`config.mk`:
```
export PLATFORM = asap7
export DESIGN_NAME = tiny_io_ctrl_flat
export DESIGN_NICKNAME = d
export VERILOG_FILES = /design/src/rtl/tiny_io_ctrl_if.sv /design/src/rtl/tiny_io_ctrl.sv /design/src/flat_wrapper.sv
export SDC_FILE = /design/constraint.sdc
export NUM_CORES = 1
export LEC_CHECK = 0
export ABC_AREA = 1
export BUFFER_PORTS_ARGS = -buffer_cell BUFx2_ASAP7_75t_R
export CAP_MARGIN = 20
export CELL_PAD_IN_SITES_DETAIL_PLACEMENT = 2
export CELL_PAD_IN_SITES_GLOBAL_PLACEMENT = 2
export CORE_MARGIN = 1.5
export CORE_UTILIZATION = 37
export CORNER = WC
export DETAILED_ROUTE_END_ITERATION = 16
export GPL_ROUTABILITY_DRIVEN = 0
export PLACE_DENSITY = 0.84
export SLEW_MARGIN = 30
export SYNTH_ARGS = -nofsm -noshare
export SYNTH_HDL_FRONTEND = slang
export SYNTH_SLANG_ARGS = --single-unit
```
`constraint.sdc`:
```
# times in ps, capacitances in fF
create_clock -name Clock -period 400 [get_ports Clock]
set_input_delay 20 -clock Clock [delete_from_list [all_inputs] [get_ports Clock]]
set_output_delay 20 -clock Clock [all_outputs]
set_load 1 [all_outputs]
```
`src/rtl/tiny_io_ctrl_if.sv`:
```
// TinyComp I/O bus plus device-side RX/TX streams for tiny_io_ctrl.
// master = CPU/device side, slave = controller side.
interface tiny_io_ctrl_if #(
   parameter int NUM_CH = 4
);
   logic [3:0]          IOaddr;
   logic                IOread;
   logic                IOwrite;
   logic [31:0]         OutValue;
   logic [31:0]         InValue;
   logic                InReady;
   logic [NUM_CH*32-1:0] rx_data;
   logic [NUM_CH-1:0]   rx_valid;
   logic [NUM_CH-1:0]   rx_ready;
   logic [31:0]         tx_data;
   logic [3:0]          tx_chan;
   logic                tx_valid;
   logic                tx_ready;

   modport master (
      output IOaddr, IOread, IOwrite, OutValue, rx_data, rx_valid, tx_ready,
      input  InValue, InReady, rx_ready, tx_data, tx_chan, tx_valid
   );

   modport slave (
      input  IOaddr, IOread, IOwrite, OutValue, rx_data, rx_valid, tx_ready,
      output InValue, InReady, rx_ready, tx_data, tx_chan, tx_valid
   );
endinterface

```
`src/rtl/tiny_io_ctrl.sv`:
```
// tiny_io_ctrl: TinyComp I/O port controller with per-channel RX FIFOs and one channel-tagged TX FIFO.
// Optional macro TINY_IO_STATUS_EN maps a status/clear register at channel address 15.
module tiny_io_ctrl #(
   parameter int NUM_CH   = 4,
   parameter int RX_DEPTH = 4,
   parameter int TX_DEPTH = 8
) (
   input  logic          Clock,
   input  logic          Reset_n,
   tiny_io_ctrl_if.slave io
);
   localparam int RXAW = $clog2(RX_DEPTH);
   localparam int RXCW = RXAW + 1;
   localparam int TXAW = $clog2(TX_DEPTH);
   localparam int TXCW = TXAW + 1;
   localparam logic [3:0] STATUS_ADDR = 4'hF;

   logic [NUM_CH-1:0]        rx_empty_s;
   logic [NUM_CH-1:0]        rx_full_s;
   logic [NUM_CH-1:0]        rd_hit_s;
   logic [NUM_CH-1:0][31:0]  rx_head_s;
   logic [31:0]              rd_head_s;
   logic                     rd_ne_s;
   logic [31:0]              in_value_s;
   logic                     in_ready_s;

   logic [35:0]              tx_mem_r [TX_DEPTH];
   logic [TXAW-1:0]          tx_wptr_r;
   logic [TXAW-1:0]          tx_rptr_r;
   logic [TXCW-1:0]          tx_cnt_r;
   logic                     tx_empty_s;
   logic                     tx_full_s;
   logic                     tx_wr_s;
   logic                     tx_push_s;
   logic                     tx_pop_s;

   logic                     ovf_r;
   logic                     udf_r;
   logic                     ovf_set_s;
   logic                     udf_set_s;
   logic                     flag_clr_s;

   for (genvar k = 0; k < NUM_CH; k++) begin : g_rx
      logic [31:0]     mem_r [RX_DEPTH];
      logic [RXAW-1:0] wptr_r;
      logic [RXAW-1:0] rptr_r;
      logic [RXCW-1:0] cnt_r;
      logic            push_s;
      logic            pop_s;

      assign rx_empty_s[k] = (cnt_r == RXCW'(0));
      assign rx_full_s[k]  = (cnt_r == RXCW'(RX_DEPTH));
      assign rx_head_s[k]  = mem_r[rptr_r];
      assign rd_hit_s[k]   = (io.IOaddr == 4'(k));
      assign push_s        = io.rx_valid[k] & ~rx_full_s[k];
      // An empty FIFO never pops, so a same-cycle push on empty is push-only.
      assign pop_s         = io.IOread & rd_hit_s[k] & ~rx_empty_s[k];

      // RX channel storage write
      always_ff @(posedge Clock) begin
         if (push_s) begin
            mem_r[wptr_r] <= io.rx_data[32*k +: 32];
         end
      end

      // RX channel pointers and occupancy
      always_ff @(posedge Clock or negedge Reset_n) begin
         if (!Reset_n) begin
            wptr_r <= RXAW'(0);
            rptr_r <= RXAW'(0);
            cnt_r  <= RXCW'(0);
         end else begin
            wptr_r <= push_s ? wptr_r + RXAW'(1) : wptr_r;
            rptr_r <= pop_s  ? rptr_r + RXAW'(1) : rptr_r;
            case ({push_s, pop_s})
               2'b10:   cnt_r <= cnt_r + RXCW'(1);
               2'b01:   cnt_r <= cnt_r - RXCW'(1);
               default: cnt_r <= cnt_r;
            endcase
         end
      end
   end

   // Zero-latency read mux over the addressed RX FIFO head
   always_comb begin
      rd_head_s = 32'h0;
      for (int k = 0; k < NUM_CH; k++) begin
         rd_head_s = rd_head_s | ({32{rd_hit_s[k] & ~rx_empty_s[k]}} & rx_head_s[k]);
      end
      rd_ne_s = |(rd_hit_s & ~rx_empty_s);
   end

`ifdef TINY_IO_STATUS_EN
   logic        rd_status_s;
   logic [31:0] status_word_s;

   assign rd_status_s = (io.IOaddr == STATUS_ADDR);

   // Status register image
   always_comb begin
      status_word_s             = 32'h0;
      status_word_s[NUM_CH-1:0] = ~rx_empty_s;
      status_word_s[16]         = tx_full_s;
      status_word_s[17]         = tx_empty_s;
      status_word_s[24]         = ovf_r;
      status_word_s[25]         = udf_r;
   end

   // CPU read data select with status register at address 15
   always_comb begin
      in_value_s = rd_head_s;
      in_ready_s = rd_ne_s;
      if (rd_status_s) begin
         in_value_s = status_word_s;
         in_ready_s = 1'b1;
      end else begin
         in_value_s = rd_head_s;
         in_ready_s = rd_ne_s;
      end
   end

   assign udf_set_s  = io.IOread & ~rd_ne_s & ~rd_status_s;
   assign flag_clr_s = io.IOwrite & rd_status_s;
`else
   assign in_value_s = rd_head_s;
   assign in_ready_s = rd_ne_s;
   assign udf_set_s  = io.IOread & ~rd_ne_s;
   assign flag_clr_s = 1'b0;
`endif

   assign io.InValue  = in_value_s;
   assign io.InReady  = in_ready_s;
   assign io.rx_ready = ~rx_full_s;

   assign tx_empty_s = (tx_cnt_r == TXCW'(0));
   assign tx_full_s  = (tx_cnt_r == TXCW'(TX_DEPTH));
   assign tx_wr_s    = io.IOwrite & (io.IOaddr != STATUS_ADDR);
   // Full is judged on pre-edge state, so a concurrent pop cannot rescue a push.
   assign tx_push_s  = tx_wr_s & ~tx_full_s;
   assign ovf_set_s  = tx_wr_s & tx_full_s;
   assign tx_pop_s   = ~tx_empty_s & io.tx_ready;

   assign io.tx_valid = ~tx_empty_s;
   assign io.tx_data  = tx_empty_s ? 32'h0 : tx_mem_r[tx_rptr_r][31:0];
   assign io.tx_chan  = tx_empty_s ? 4'h0  : tx_mem_r[tx_rptr_r][35:32];

   // TX storage write
   always_ff @(posedge Clock) begin
      if (tx_push_s) begin
         tx_mem_r[tx_wptr_r] <= {io.IOaddr, io.OutValue};
      end
   end

   // TX pointers and occupancy
   always_ff @(posedge Clock or negedge Reset_n) begin
      if (!Reset_n) begin
         tx_wptr_r <= TXAW'(0);
         tx_rptr_r <= TXAW'(0);
         tx_cnt_r  <= TXCW'(0);
      end else begin
         tx_wptr_r <= tx_push_s ? tx_wptr_r + TXAW'(1) : tx_wptr_r;
         tx_rptr_r <= tx_pop_s  ? tx_rptr_r + TXAW'(1) : tx_rptr_r;
         case ({tx_push_s, tx_pop_s})
            2'b10:   tx_cnt_r <= tx_cnt_r + TXCW'(1);
            2'b01:   tx_cnt_r <= tx_cnt_r - TXCW'(1);
            default: tx_cnt_r <= tx_cnt_r;
         endcase
      end
   end

   // Sticky error flags; a same-cycle set beats the clear
   always_ff @(posedge Clock or negedge Reset_n) begin
      if (!Reset_n) begin
         ovf_r <= 1'b0;
         udf_r <= 1'b0;
      end else begin
         ovf_r <= ovf_set_s ? 1'b1 : (flag_clr_s ? 1'b0 : ovf_r);
         udf_r <= udf_set_s ? 1'b1 : (flag_clr_s ? 1'b0 : udf_r);
      end
   end
endmodule

```
`src/flat_wrapper.sv`:
```
// flat-port wrapper written by rule: the top's interface ports become plain ports
module tiny_io_ctrl_flat 
#(
   parameter int NUM_CH   = 4,
   parameter int RX_DEPTH = 4,
   parameter int TX_DEPTH = 8
)
  (Clock, Reset_n, io_IOaddr, io_IOread, io_IOwrite, io_OutValue, io_rx_data, io_rx_valid, io_tx_ready, io_InValue, io_InReady, io_rx_ready, io_tx_data, io_tx_chan, io_tx_valid);
  tiny_io_ctrl_if #(.NUM_CH(NUM_CH)) io_i ();
  input  logic Clock;
  input  logic Reset_n;
  input wire logic [$bits(io_i.IOaddr)-1:0] io_IOaddr;
  input wire logic [$bits(io_i.IOread)-1:0] io_IOread;
  input wire logic [$bits(io_i.IOwrite)-1:0] io_IOwrite;
  input wire logic [$bits(io_i.OutValue)-1:0] io_OutValue;
  input wire logic [$bits(io_i.rx_data)-1:0] io_rx_data;
  input wire logic [$bits(io_i.rx_valid)-1:0] io_rx_valid;
  input wire logic [$bits(io_i.tx_ready)-1:0] io_tx_ready;
  output wire logic [$bits(io_i.InValue)-1:0] io_InValue;
  output wire logic [$bits(io_i.InReady)-1:0] io_InReady;
  output wire logic [$bits(io_i.rx_ready)-1:0] io_rx_ready;
  output wire logic [$bits(io_i.tx_data)-1:0] io_tx_data;
  output wire logic [$bits(io_i.tx_chan)-1:0] io_tx_chan;
  output wire logic [$bits(io_i.tx_valid)-1:0] io_tx_valid;
  assign io_i.IOaddr = io_IOaddr;
  assign io_i.IOread = io_IOread;
  assign io_i.IOwrite = io_IOwrite;
  assign io_i.OutValue = io_OutValue;
  assign io_i.rx_data = io_rx_data;
  assign io_i.rx_valid = io_rx_valid;
  assign io_i.tx_ready = io_tx_ready;
  assign io_InValue = io_i.InValue;
  assign io_InReady = io_i.InReady;
  assign io_rx_ready = io_i.rx_ready;
  assign io_tx_data = io_i.tx_data;
  assign io_tx_chan = io_i.tx_chan;
  assign io_tx_valid = io_i.tx_valid;
  tiny_io_ctrl #(.NUM_CH(NUM_CH), .RX_DEPTH(RX_DEPTH), .TX_DEPTH(TX_DEPTH)) u_core (.Clock(Clock), .Reset_n(Reset_n), .io(io_i));
endmodule
```
# Yosys cells after proc, flatten, opt, wreduce, memory -nomap -nowiden
# Memories as Yosys holds them, arrays and structs flattened.
# Cells that the tools add are included.
[totals]
in_bits = 173
mem_count = 5
ff_bits = 38
ram_bits = 800
[memory_table]
columns = ["memory", "depth", "width", "read_ports", "rd_clocked_by_memory_dff", "write_ports", "line_no", "rtl"]
rows = [
  ["u_core.tx_mem_r", 8, 36, 1, 0, 1, "tiny_io_ctrl.sv:27", "logic [35:0] tx_mem_r [TX_DEPTH];"],
  ["u_core.g_rx[0].mem_r", 4, 32, 1, 0, 1, "tiny_io_ctrl.sv:44", "logic [31:0] mem_r [RX_DEPTH];"],
  ["u_core.g_rx[1].mem_r", 4, 32, 1, 0, 1, "tiny_io_ctrl.sv:44", ""],
  ["u_core.g_rx[2].mem_r", 4, 32, 1, 0, 1, "tiny_io_ctrl.sv:44", ""],
  ["u_core.g_rx[3].mem_r", 4, 32, 1, 0, 1, "tiny_io_ctrl.sv:44", ""],
]
[op_classes]
bitwise_logic = 39
n_reduce_logical = 12
n_addsub = 20
muxes = 17
n_eq_ne = 19
[op_table]
columns = ["op", "n"]
rows = [
  ["AND 32 bit", 4],
  ["bitwise OR 32 bit", 3],
  ["2-to-1 mux 32 bit", 1],
  ["case mux 3 bit (2 select lines)", 4],
  ["AND 1 bit", 19],
  ["adder 3 x 1 -> 3 bit (second input constant)", 6],
  ["adder 2 x 1 -> 2 bit (second input constant)", 8],
  ["equality test 3 bit (second input constant)", 4],
  ["zero test 3 bit", 4],
  ["subtractor 3 x 1 -> 3 bit (second input constant)", 4],
  ["equality test 2 x 1 -> 1 bit (second input constant)", 5],
  ["equality test 2 bit (second input constant)", 5],
  ["2-to-1 mux 1 bit", 10],
  ["NOT 1 bit", 10],
  ["nonzero test 2 bit", 5],
  ["equality test 4 x 2 -> 1 bit (second input constant)", 2],
  ["zero test 4 bit", 2],
  ["NOT 4 bit", 2],
  ["case mux 4 bit (2 select lines)", 1],
  ["adder 4 x 1 -> 4 bit (second input constant)", 1],
  ["AND 4 bit", 1],
  ["equality test 4 x 1 -> 1 bit (second input constant)", 1],
  ["equality test 4 bit (second input constant)", 1],
  ["2-to-1 mux 4 bit", 1],
  ["3 further kinds", 3],
]

# Depth between registers and ports, before layout
# Gate-level depths: netlist of the first run.
[logic_depth]
word_depth = 7
ltp_mapped = 10
ltp_nobuf = 9

# Worst setup path after synthesis of the first run
# No wires, ideal clock.
[synth_timing]
path_kind = "register to output"
start = "register u_core.g_rx[3].cnt_r[0]"
end = "output port io_InValue[15]"
required_time_ps = 380.0
path_buffers = 2
arrival_time_ps = 441.7
slack_ps = -61.7
stages_incl_launch_ff = 10
path_cell_list = "DFFASRHQNx1 -> NAND2x2 -> NOR2x1 -> NOR2x1 -> INVx1 -> BUFx2 -> BUFx2 -> AO21x1 -> AND2x2 -> NAND2x1"
[synth_between]
elab_chain_cells = 5
[synth_rtl]
columns = ["element", "line_no", "rtl"]
rows = [
  ["start, declared", "tiny_io_ctrl.sv:47", "logic [RXCW-1:0] cnt_r;"],
  ["start signal, assigned", "tiny_io_ctrl.sv:76", "2'b10: cnt_r <= cnt_r + RXCW'(1);"],
  ["start signal, assigned", "tiny_io_ctrl.sv:77", "2'b01: cnt_r <= cnt_r - RXCW'(1);"],
  ["start signal, assigned", "tiny_io_ctrl.sv:78", "default: cnt_r <= cnt_r;"],
  ["zero test 3 bit", "tiny_io_ctrl.sv:51", "assign rx_empty_s[k] = (cnt_r == RXCW'(0));"],
  ["NOT 1 bit", "tiny_io_ctrl.sv:88", "rd_head_s = rd_head_s | ({32{rd_hit_s[k] & ~rx_empty_s[k]}} & rx_head_s[k]);"],
  ["AND 1 bit", "tiny_io_ctrl.sv:88", ""],
  ["AND 32 bit", "tiny_io_ctrl.sv:88", ""],
  ["bitwise OR 32 bit", "tiny_io_ctrl.sv:88", ""],
  ["end, declared", "flat_wrapper.sv:19", "output wire logic [$bits(io_i.InValue)-1:0] io_InValue;"],
]
# No other way between the ends.

# Worst setup path after layout of the first run
[layout_timing]
start = "register u_core.g_rx[0].rptr_r[1]"
end = "output port io_InValue[28]"
[layout_between]
elab_chain_cells = 5
[layout_rtl]
columns = ["element", "line_no", "rtl"]
rows = [
  ["start, declared", "tiny_io_ctrl.sv:46", "logic [RXAW-1:0] rptr_r;"],
  ["start signal, assigned", "tiny_io_ctrl.sv:74", "rptr_r <= pop_s ? rptr_r + RXAW'(1) : rptr_r;"],
  ["memory read (4 x 32 bit)", "-", ""],
  ["AND 32 bit", "tiny_io_ctrl.sv:88", ""],
  ["bitwise OR 32 bit (3 in series)", "tiny_io_ctrl.sv:88", ""],
]
# No other way between the ends.

==> results of run 1 <==
## through the flow
step                      setup WS [ps]  area, um2  cells  TNS, ps  power (W)
final                            -204.0      760.5   6526   -59832    0.01279
after global routing             -217.0      760.5   6526   -69503    0.01310
after CTS                        -196.7      745.2   6464   -44670    0.01211
after detailed placement         -51.74      646.9   5518   -16867    0.01008
after global placement           -40.19      646.9   5518   -12073   0.009953
after floorplan                  -46.31      618.7   4911   -18289   0.009083
## power by group through the flow
stage	Combinational [W]	Sequential, W	Clock, W
after floorplan	0.00478	0.00430	0
after global placement	0.00561	0.00434	0
after detailed placement	0.00571	0.00436	0
after CTS	0.00620	0.00430	0.00161
after global routing	0.00695	0.00445	0.00169
final	0.00673	0.00442	0.00164
## worst paths after layout
kind,startpoint,endpoint,slack (ps),cells past startpoint
setup / recovery,u_core.g_rx[0].rptr_r[1],io_InValue[28],-204,8
hold / removal,io_rx_data[28],u_core.g_rx[0].mem_r[1][28],10,6
setup reg to reg,u_core.g_rx[0].cnt_r[0],u_core.g_rx[0].mem_r[3][15],-95,12
hold reg to reg,u_core.tx_mem_r[6][6],u_core.tx_mem_r[6][6],89,3
max in group asynchronous,Reset_n,u_core.g_rx[1].rptr_r[0],285,7
min in group asynchronous,Reset_n,u_core.g_rx[2].wptr_r[0],28,7
## area by class of cell
class,count,area [um2]
clock buffers,77,20.15
clock inverters,14,2.712
fillers,10076,847.1
inverters,515,23.34
multi-input cells,3135,313.6
flip-flops and latches,838,247.7
well taps,371,10.82
tie cells,38,1.662
repair buffers,1538,140.6
## layer usage
layer	share of wire	vias to the layer above	routed length, um
M1	-	18375	-
M2	0.33	29576	7857
M3	0.54	2969	12750
M4	0.078	454	1848
M5	0.047	0	1114
M6	0	0	0
M7	0	-	0
## cells in the mapped netlist (14+ instances only)
cell type	number
AND2x2	53
AND3x1	22
AO21x1	1052
AO221x1	28
AOI21x1	30
AOI221x1	24
BUFx2	325
BUFx3	40
BUFx6f	18
DFFASRHQNx1	38
DFFHQNx1	800
INVx1	507
NAND2x1	460
NOR2x1	521
NOR2x2	14
OA211x2	28
OA21x2	202
OAI21x1	328
OR3x1	293
XOR2x2	28
## cell families (layout without fill, tap and decap cells)
kind of cell / Yosys count / in the layout
AO/OA/AOI/OAI: 1700 / 1700
AND/OR/NAND/NOR: 1399 / 1403
buffers and inverters: 904 / 2144
flip-flops: 838 / 838
XOR/XNOR: 31 / 31
adder cells (fa/ha/maj): 1 / 1
other: 1 / 38
## registers in the layout (all words and copies together) (netlist names)
| register | count |
|---|---|
| u_core.g_rx.mem_r | 512 |
| u_core.tx_mem_r | 288 |
| u_core.g_rx.cnt_r | 12 |
| u_core.g_rx.rptr_r | 8 |
| u_core.g_rx.wptr_r | 8 |
| u_core.tx_cnt_r | 4 |
| u_core.tx_rptr_r | 3 |
| u_core.tx_wptr_r | 3 |
## worst register-to-register path: cells and delay by family, from the launching register on
family | cells | stage delay [ps]
buffers and inverters | 5 | 170
and+or+nand+nor | 6 | 160
DFF | 1 | 102
AOI/OAI and AO/OA | 1 | 41
## timing repair
| action | CTS | global route |
|---|---|---|
| setup endpoints to repair | 871 | 895 |
| setup buffers | 39 | 43 |
| cloned | 36 | 25 |
| hold endpoints to repair | 866 | 3 |
| pin swaps | 53 | 37 |
| resized for setup | 318 | 229 |
| hold buffers | 781 | 1 |
==> flow_results.org, run 1 <==
** Power
- Total power divided by cell area :: 16810 mW/mm2
- Switching power total :: 0.005017 W
- Of the total power, the clock network draws 0.128.
- VDD sags by at most 5895 uV.
- Internal power comes to 0.007760 W.
- Of the total power, registers draw 0.346.
- Share of power burned in combinational logic :: 0.526
- Sw Share :: 0.3924
- The analysis attributes to cell leakage a power of 9246 nW.

** STA
- The tightest hold path in the finished design has a slack of 10.16 ps.
- Number of setup violations in the final report :: 899
- RSZ-0062 raised after global routing :: yes
- In the finished design, the share of the clock period the worst path needs comes to 1.510.
- Final-report hold violation count :: 0
- The number of slew-limit violations in the final report came to 0.
- At the pin with the least slew margin, the transition time is 174.0 ps.
- In this run the tightest slew margin relative to its limit is 0.4563.
- Maximum clock frequency :: 1656 MHz
- Worst setup margin :: -204.0 ps
- Between clock sinks in the finished design, the worst skew comes to 30.13 ps.
- The smallest clock period supported by the final layout is computed as 604.0 ps.

** Route
- Avg Vias per Cell :: 7.872
- Dividing the detail-routed wire length by the instance count gives 3.612 um.
- Total iterations of the first detailed-routing run :: 4
- Iteration-0 DRC count of the detailed router :: 928
- For this run, design rule violations remaining after detail routing come to 0.
- The final layout contains routed wiring with a total length of 23570 um.
- Vias after detailed routing :: 51374
- Once detail routing completed, the nets flagged for antenna violations numbered 0.

** Logic synthesis
- In the synthesized netlist the dominant register cell turns out to be DFFHQNx1.
- The largest total area in the synthesized netlist belongs to DFFHQNx1.
- After synthesis, the netlist uses 33 different library cells.
- Adder-cell share of the synthesized area :: 0.0003406
- Synth warn :: 1
- Netlist area before placement :: 599.3 um2
- Largest family of logic cells by synthesized area :: compound AO/OA/AOI/OAI gates
- Of all flip-flops after synthesis, the portion carrying an async set or reset was 0.04535.
- The synthesized design contains 838 register bits.
- Top cell type's share of synthesized area :: 0.3893
- Area fraction in compound gates after synthesis :: 0.2800
- Syn Inst Count :: 4874
- Parity-gate share of the synthesized area counting xor and xnor cells :: 0.008297
- Of the total synthesized cell area, the portion taken by AND, OR, NAND and NOR gates is 0.2091.
- Each instance of the synthesized netlist takes up on average 0.1229 um2.
- Sequential-to-total area share from yosys stat :: 0.4133
- Cell types with the largest area share after synthesis :: DFFHQNx1 (39%), AO21x1 (15%), NOR2x1 (7.6%)

** Finish
- Leaving out fill and tap cells, the most frequent cell in the layout is BUFx2.
- At the end of the flow the core is filled with cells to 0.4731.
- Number of inserted diodes :: 0
- Top library cells by usage in the layout, fill and taps aside :: BUFx2 (1133), AO21x1 (1019), DFFHQNx1 (800)
- Post-layout nets :: 6290
- Syn-to-layout area delta :: 26.91%
- In the final layout, the share of cells above drive strength 1 is 0.3677.

** CTS
- The H-tree generated during clock tree synthesis spans 2 levels.
- Root buffer selected by CTS :: BUFx8
- Total number of clock tree sinks :: 838
- TritonCTS built the clock tree.
- The clock reaches the later pin of the worst-skew pair after 164 ps.
- Maximum count of clock buffers along a single path :: 3
- After clock tree synthesis, the clock-pin slew on the worst setup and hold paths is 25 ps.
- In this run, CTS created clock tree buffers numbering 50.

** Worst setup path
- Worst path bufs/invs :: 3
- Worst EP arrival :: 584 ps
- Broken down by cell family, the worst path's largest delay share belongs to buffers and inverters.
- By startpoint and endpoint, the worst setup path is classified as reg -> out.
- Sequence of cells on the critical path :: INVx3, BUFx6f, OA21x2, OAI21x1, AO21x1, AND2x2, NAND2x2, BUFx2
- Worst EP required :: 380 ps
- The worst setup path is captured at an output pin.
- Maximum fanout encountered on the critical timing path :: 11
- Longest individual stage delay on the worst path :: 112 ps
- Slowest library cell on the worst path :: DFFASRHQNx1
- Kind of launch point of the worst setup path :: flip-flop

** Floorplan
- Total number of placement rows :: 148
- Measured along the y axis, the die boundary spans 43.24 um.
- Starting density of the core :: 0.3728
- Total Die Area :: 0.001870 mm2
- The region available for standard cell placement spans 0.001608 mm2.
- The floorplan step set the die width to 43.24 um.
- Number of placed I/O pins :: 247

** Global route
- In the global route stage, M3 resource usage came out at 0.3120.
- Total overflow reported by the global router :: 0
- Largest net degree at the start of global routing :: 57
- Global-route wire length before repair :: 30870 um
- GR peak layer :: M3
- M2 Use GR :: 0.2728
- The number of global-route vias before repair was 48518.
- Across every metal layer, demand over resource in global routing totals 0.1336.
- In the global route stage, M4 resource usage came out at 0.02451.

** Flow run
- Max-cap violations in this run came to 0.

** Run status
- Violations in the final reports :: negative setup slack
- Run status :: finished, violations left

** Min path
- In this run the worst hold path is classified as in -> reg.

** Placement
- Input/output buffers :: 246
- Detailed placement ended at an HPWL of 11670 um.
(Power assumes the default switching activity.)
==> run 2, diff against run 1 <==
Settings changed: CORE_UTILIZATION 37 to 41, PLACE_DENSITY 0.84 to 0.88.
Clock period 400 ps to 615 ps, I/O delays scaled along.
==> run 2 against run 1 <==
  * The run still ends with negative setup slack unresolved
  * Die area shrank 9.1%
  * Core utilization grew 1.2 points
  * Register-to-register slack improved by 100 ps
==> flow_results.org, run 2 (synthesis gave the netlist of run 1 again) <==
** Worst setup path
- Element type at the critical path end :: output pin (unchanged)
- Worst EP required :: 584 ps (was 380 ps)
- Crit Path Category :: reg -> out (unchanged)
- Longest individual stage delay on the worst path :: 98 ps (was 112 ps)
- Sequence of cells on the critical path :: BUFx3, INVx4, BUFx3, AO21x1, AO21x2, AO21x1, AND2x2, NAND2x1, BUFx3 (was INVx3, BUFx6f, OA21x2, OAI21x1, AO21x1, AND2x2, NAND2x2, BUFx2)
- Maximum fanout encountered on the critical timing path :: 10 (was 11)
- Kind of launch point of the worst setup path :: flip-flop (unchanged)
- R2R Setup Slk :: 4 ps (was -95 ps)
- Slowest library cell on the worst path :: DFFASRHQNx1 (unchanged)
- The data arrival at the endpoint of the critical path is 595 ps (was 584 ps).
- Most frequent cell on the critical path :: BUFx3

** Finish
- Top library cells by usage in the layout, fill and taps aside: AO21x1 (1015), BUFx2 (1006), DFFHQNx1 (800) (was BUFx2 (1133), AO21x1 (1019), DFFHQNx1 (800)).
- Register with the most flip-flops :: u_core.g_rx.mem_r (unchanged)
- The final core utilization was 0.4852 (was 0.4731).
- The fraction of final layout cells with drive strength greater than 1 came to 0.2948 (was 0.3677).
- Number of inserted diodes :: 0 (unchanged)
- Finished Cell Area :: 705.2 um2 (was 760.5 um2)
- The most common library cell in the layout ignoring fill and taps was AO21x1 (was BUFx2).
- Number of cells in the finished layout apart from fillers :: 6161 (was 6526)
- Regs by FF count: u_core.g_rx.mem_r: 512 flops, u_core.tx_mem_r: 288 flops, u_core.g_rx.cnt_r: 12 flops (unchanged).
- The filler cell count in the final layout was 9307 (was 10076).
- The flip-flop count of the largest register after layout is 512 (unchanged).
- The synthesis-to-finish area growth came to 17.69% (was 26.91%).
- The layout net count was 5942 (was 6290).

** Route
- Total iterations of the first detailed-routing run :: 4 (unchanged)
- The total routed wire length on the M2 layer is 7156 um (was 7857 um).
- Top Metal Used :: M7 (was M5)
- Post-detailed-route count of antenna-violating nets :: 0 (unchanged)
- M4 wire length :: 1731 um (was 1848 um)
- Drt drc :: 0 (unchanged)
- Wirelength per Cell :: 3.523 um (was 3.612 um)
- The DRC violation total after the first TritonRoute iteration is 923 (was 928).
- The via-per-instance ratio came to 7.995 (was 7.872).
- The total wirelength of the detailed-routed design was 21710 um (was 23570 um).
- The total via count in the routed design came to 49256 (was 51374).
- Length of routed M3 wiring :: 11580 um (was 12750 um)

** Floorplan
- The height of the die came to 41.23 um (was 43.24 um).
- The horizontal die dimension came to 41.23 um (was 43.24 um).
- The standard-cell row count came to 141 (was 148).
- The placeable core region is 0.001453 mm2 (was 0.001608 mm2).
- Number of placed I/O pins :: 247 (unchanged)
- Starting density of the core :: 0.4123 (was 0.3728)
- Total Die Area :: 0.001700 mm2 (was 0.001870 mm2)

** CTS
- Total number of clock tree sinks :: 838 (unchanged)
- The clock latency of the later-clocked register in the worst-skew pair is 159 ps (was 164 ps).
- The TritonCTS buffer count is 49 (was 50).
- TritonCTS clock tree :: done (unchanged)
- The root buffer selected by CTS is BUFx8 (unchanged).
- The worst-case clock buffer depth came to 3 (unchanged).
- CTS H-Tree Depth :: 2 (unchanged)
- Clk slew on worst S/H paths :: 26 ps (was 25 ps)

** STA
- RSZ-0062 raised after global routing: yes (unchanged).
- Maximum clock frequency :: 1599 MHz
- The final number of hold-violating endpoints was 0 (unchanged).
- The setup TNS after final layout was -73.88 ps (was -59832 ps).
- The worst-margin pin slew is 253.1 ps (was 174.0 ps).
- Tcrit/Tclk final :: 1.017
- Number of setup violations in the final report :: 13 (was 899)
- Counting I/O delays and the setup requirement, the final critical path takes 625.3 ps.
- The headroom to the max-slew limit came to 0.2091 (was 0.4563).
- The final setup skew was 24.52 ps (was 30.13 ps).
- The number of slew-limit violations in the final report was 0 (unchanged).
- The post-route worst setup slack came to -10.34 ps (was -204.0 ps).
- Worst-case hold slack :: 11.23 ps (was 10.16 ps)

** Placement
- Total placed cells including tap cells :: 5244 (was 5518)
- Input/output buffers :: 246 (unchanged)
- HPWL after detailed placement :: 10570 um (was 11670 um)
- The post-placement cell area was 612.8 um2 (was 646.9 um2).

** Run status
- Violations in the final reports :: negative setup slack (unchanged)
- Run status :: finished, violations left (unchanged)

** Min path
- Worst Hold Class :: in -> reg (unchanged)

** Flow run
- Number of max-capacitance violations reported :: 0 (unchanged)

** Power
- The power density over the cells came to 11300 mW/mm2 (was 16810 mW/mm2).
- The reported leakage power came to 8009 nW (was 9246 nW).
- The maximum resistive drop on vdd was 5775 uV (was 5895 uV).

** Global route
- Via count of the first global-routing pass :: 46492 (was 48518)
- Total overflow reported by the global router :: 0 (unchanged)
- Largest net degree at the start of global routing :: 73 (was 57)
- The wire length of the first global-routing pass came to 28920 um (was 30870 um).
- The global-route total usage across every layer is 0.1356 (was 0.1336).
==> run 2: worst max-delay path: cells and delay by family (launching register included) <==
family	cells	cell delay, ps
AO/OA/AOI/OAI	3	138
buffers and inverters	4	139
flip-flops	1	98
AND/OR/NAND/NOR	2	50
==> run 2: metrics by stage <==
stage | setup WS, ps | power (W)
after floorplan | 142.6 | 0.005758
after global placement | 108.3 | 0.006178
after detailed placement | 97.71 | 0.006262
after CTS | -2.055 | 0.007566
after global routing | -32.55 | 0.008169
final | -10.34 | 0.007970
==> run 2: final cells by class <==
type | instances | area, um2 | share of cell area
Clock buffer | 81 | 21.16 | 0.03000
Clock inverter | 10 | 1.312 | 0.001861
Inverter | 515 | 23.18 | 0.03287
Multi-Input combinational cell | 3132 | 300.3 | 0.4258
Sequential cell | 838 | 247.7 | 0.3512
Tap cell | 353 | 10.29 | 0.01460
Tie cell | 38 | 1.662 | 0.002357
Timing Repair Buffer | 1191 | 99.42 | 0.1410
Timing Repair inverter | 3 | 0.2187 | 0.0003101
==> run 2: final timing paths <==
kind,start,end,cells past startpoint
worst min-delay path,io_IOwrite,u_core.tx_wptr_r[0],5
min in group asynchronous,Reset_n,u_core.tx_wptr_r[1],6
worst max-delay path,u_core.g_rx[1].rptr_r[1],io_InValue[5],9
worst max register to register,u_core.g_rx[2].cnt_r[1],u_core.g_rx[2].mem_r[1][19],12
max in group asynchronous,Reset_n,u_core.tx_cnt_r[0],7
worst min register to register,u_core.tx_mem_r[4][28],u_core.tx_mem_r[4][28],3
==> run 2: timing repair <==
| item | in CTS | in global routing |
|---|---|---|
| resized for setup | 114 | 152 |
| pin swaps | 14 | 46 |
| hold buffers | 737 | 0 |
| setup buffers | 40 | 23 |
| cloned | 9 | 13 |
| setup endpoints to repair | 65 | 63 |
| endpoints found under the hold margin | 847 | 0 |
==> run 2: where the power goes <==
part	internal [W]	switching [W]	leakage, nW
logic	0.00183	0.00221	5040
registers	0.00244	0.000406	2500
clock network	0.000575	0.000499	470
==> run 2: layer usage <==
metal  vias up  GRT usage
M7           -          0
M6           6          0
M5          10    0.03403
M4         465    0.02424
M3        2833     0.3183
M2       28264     0.2745
M1       17678          -
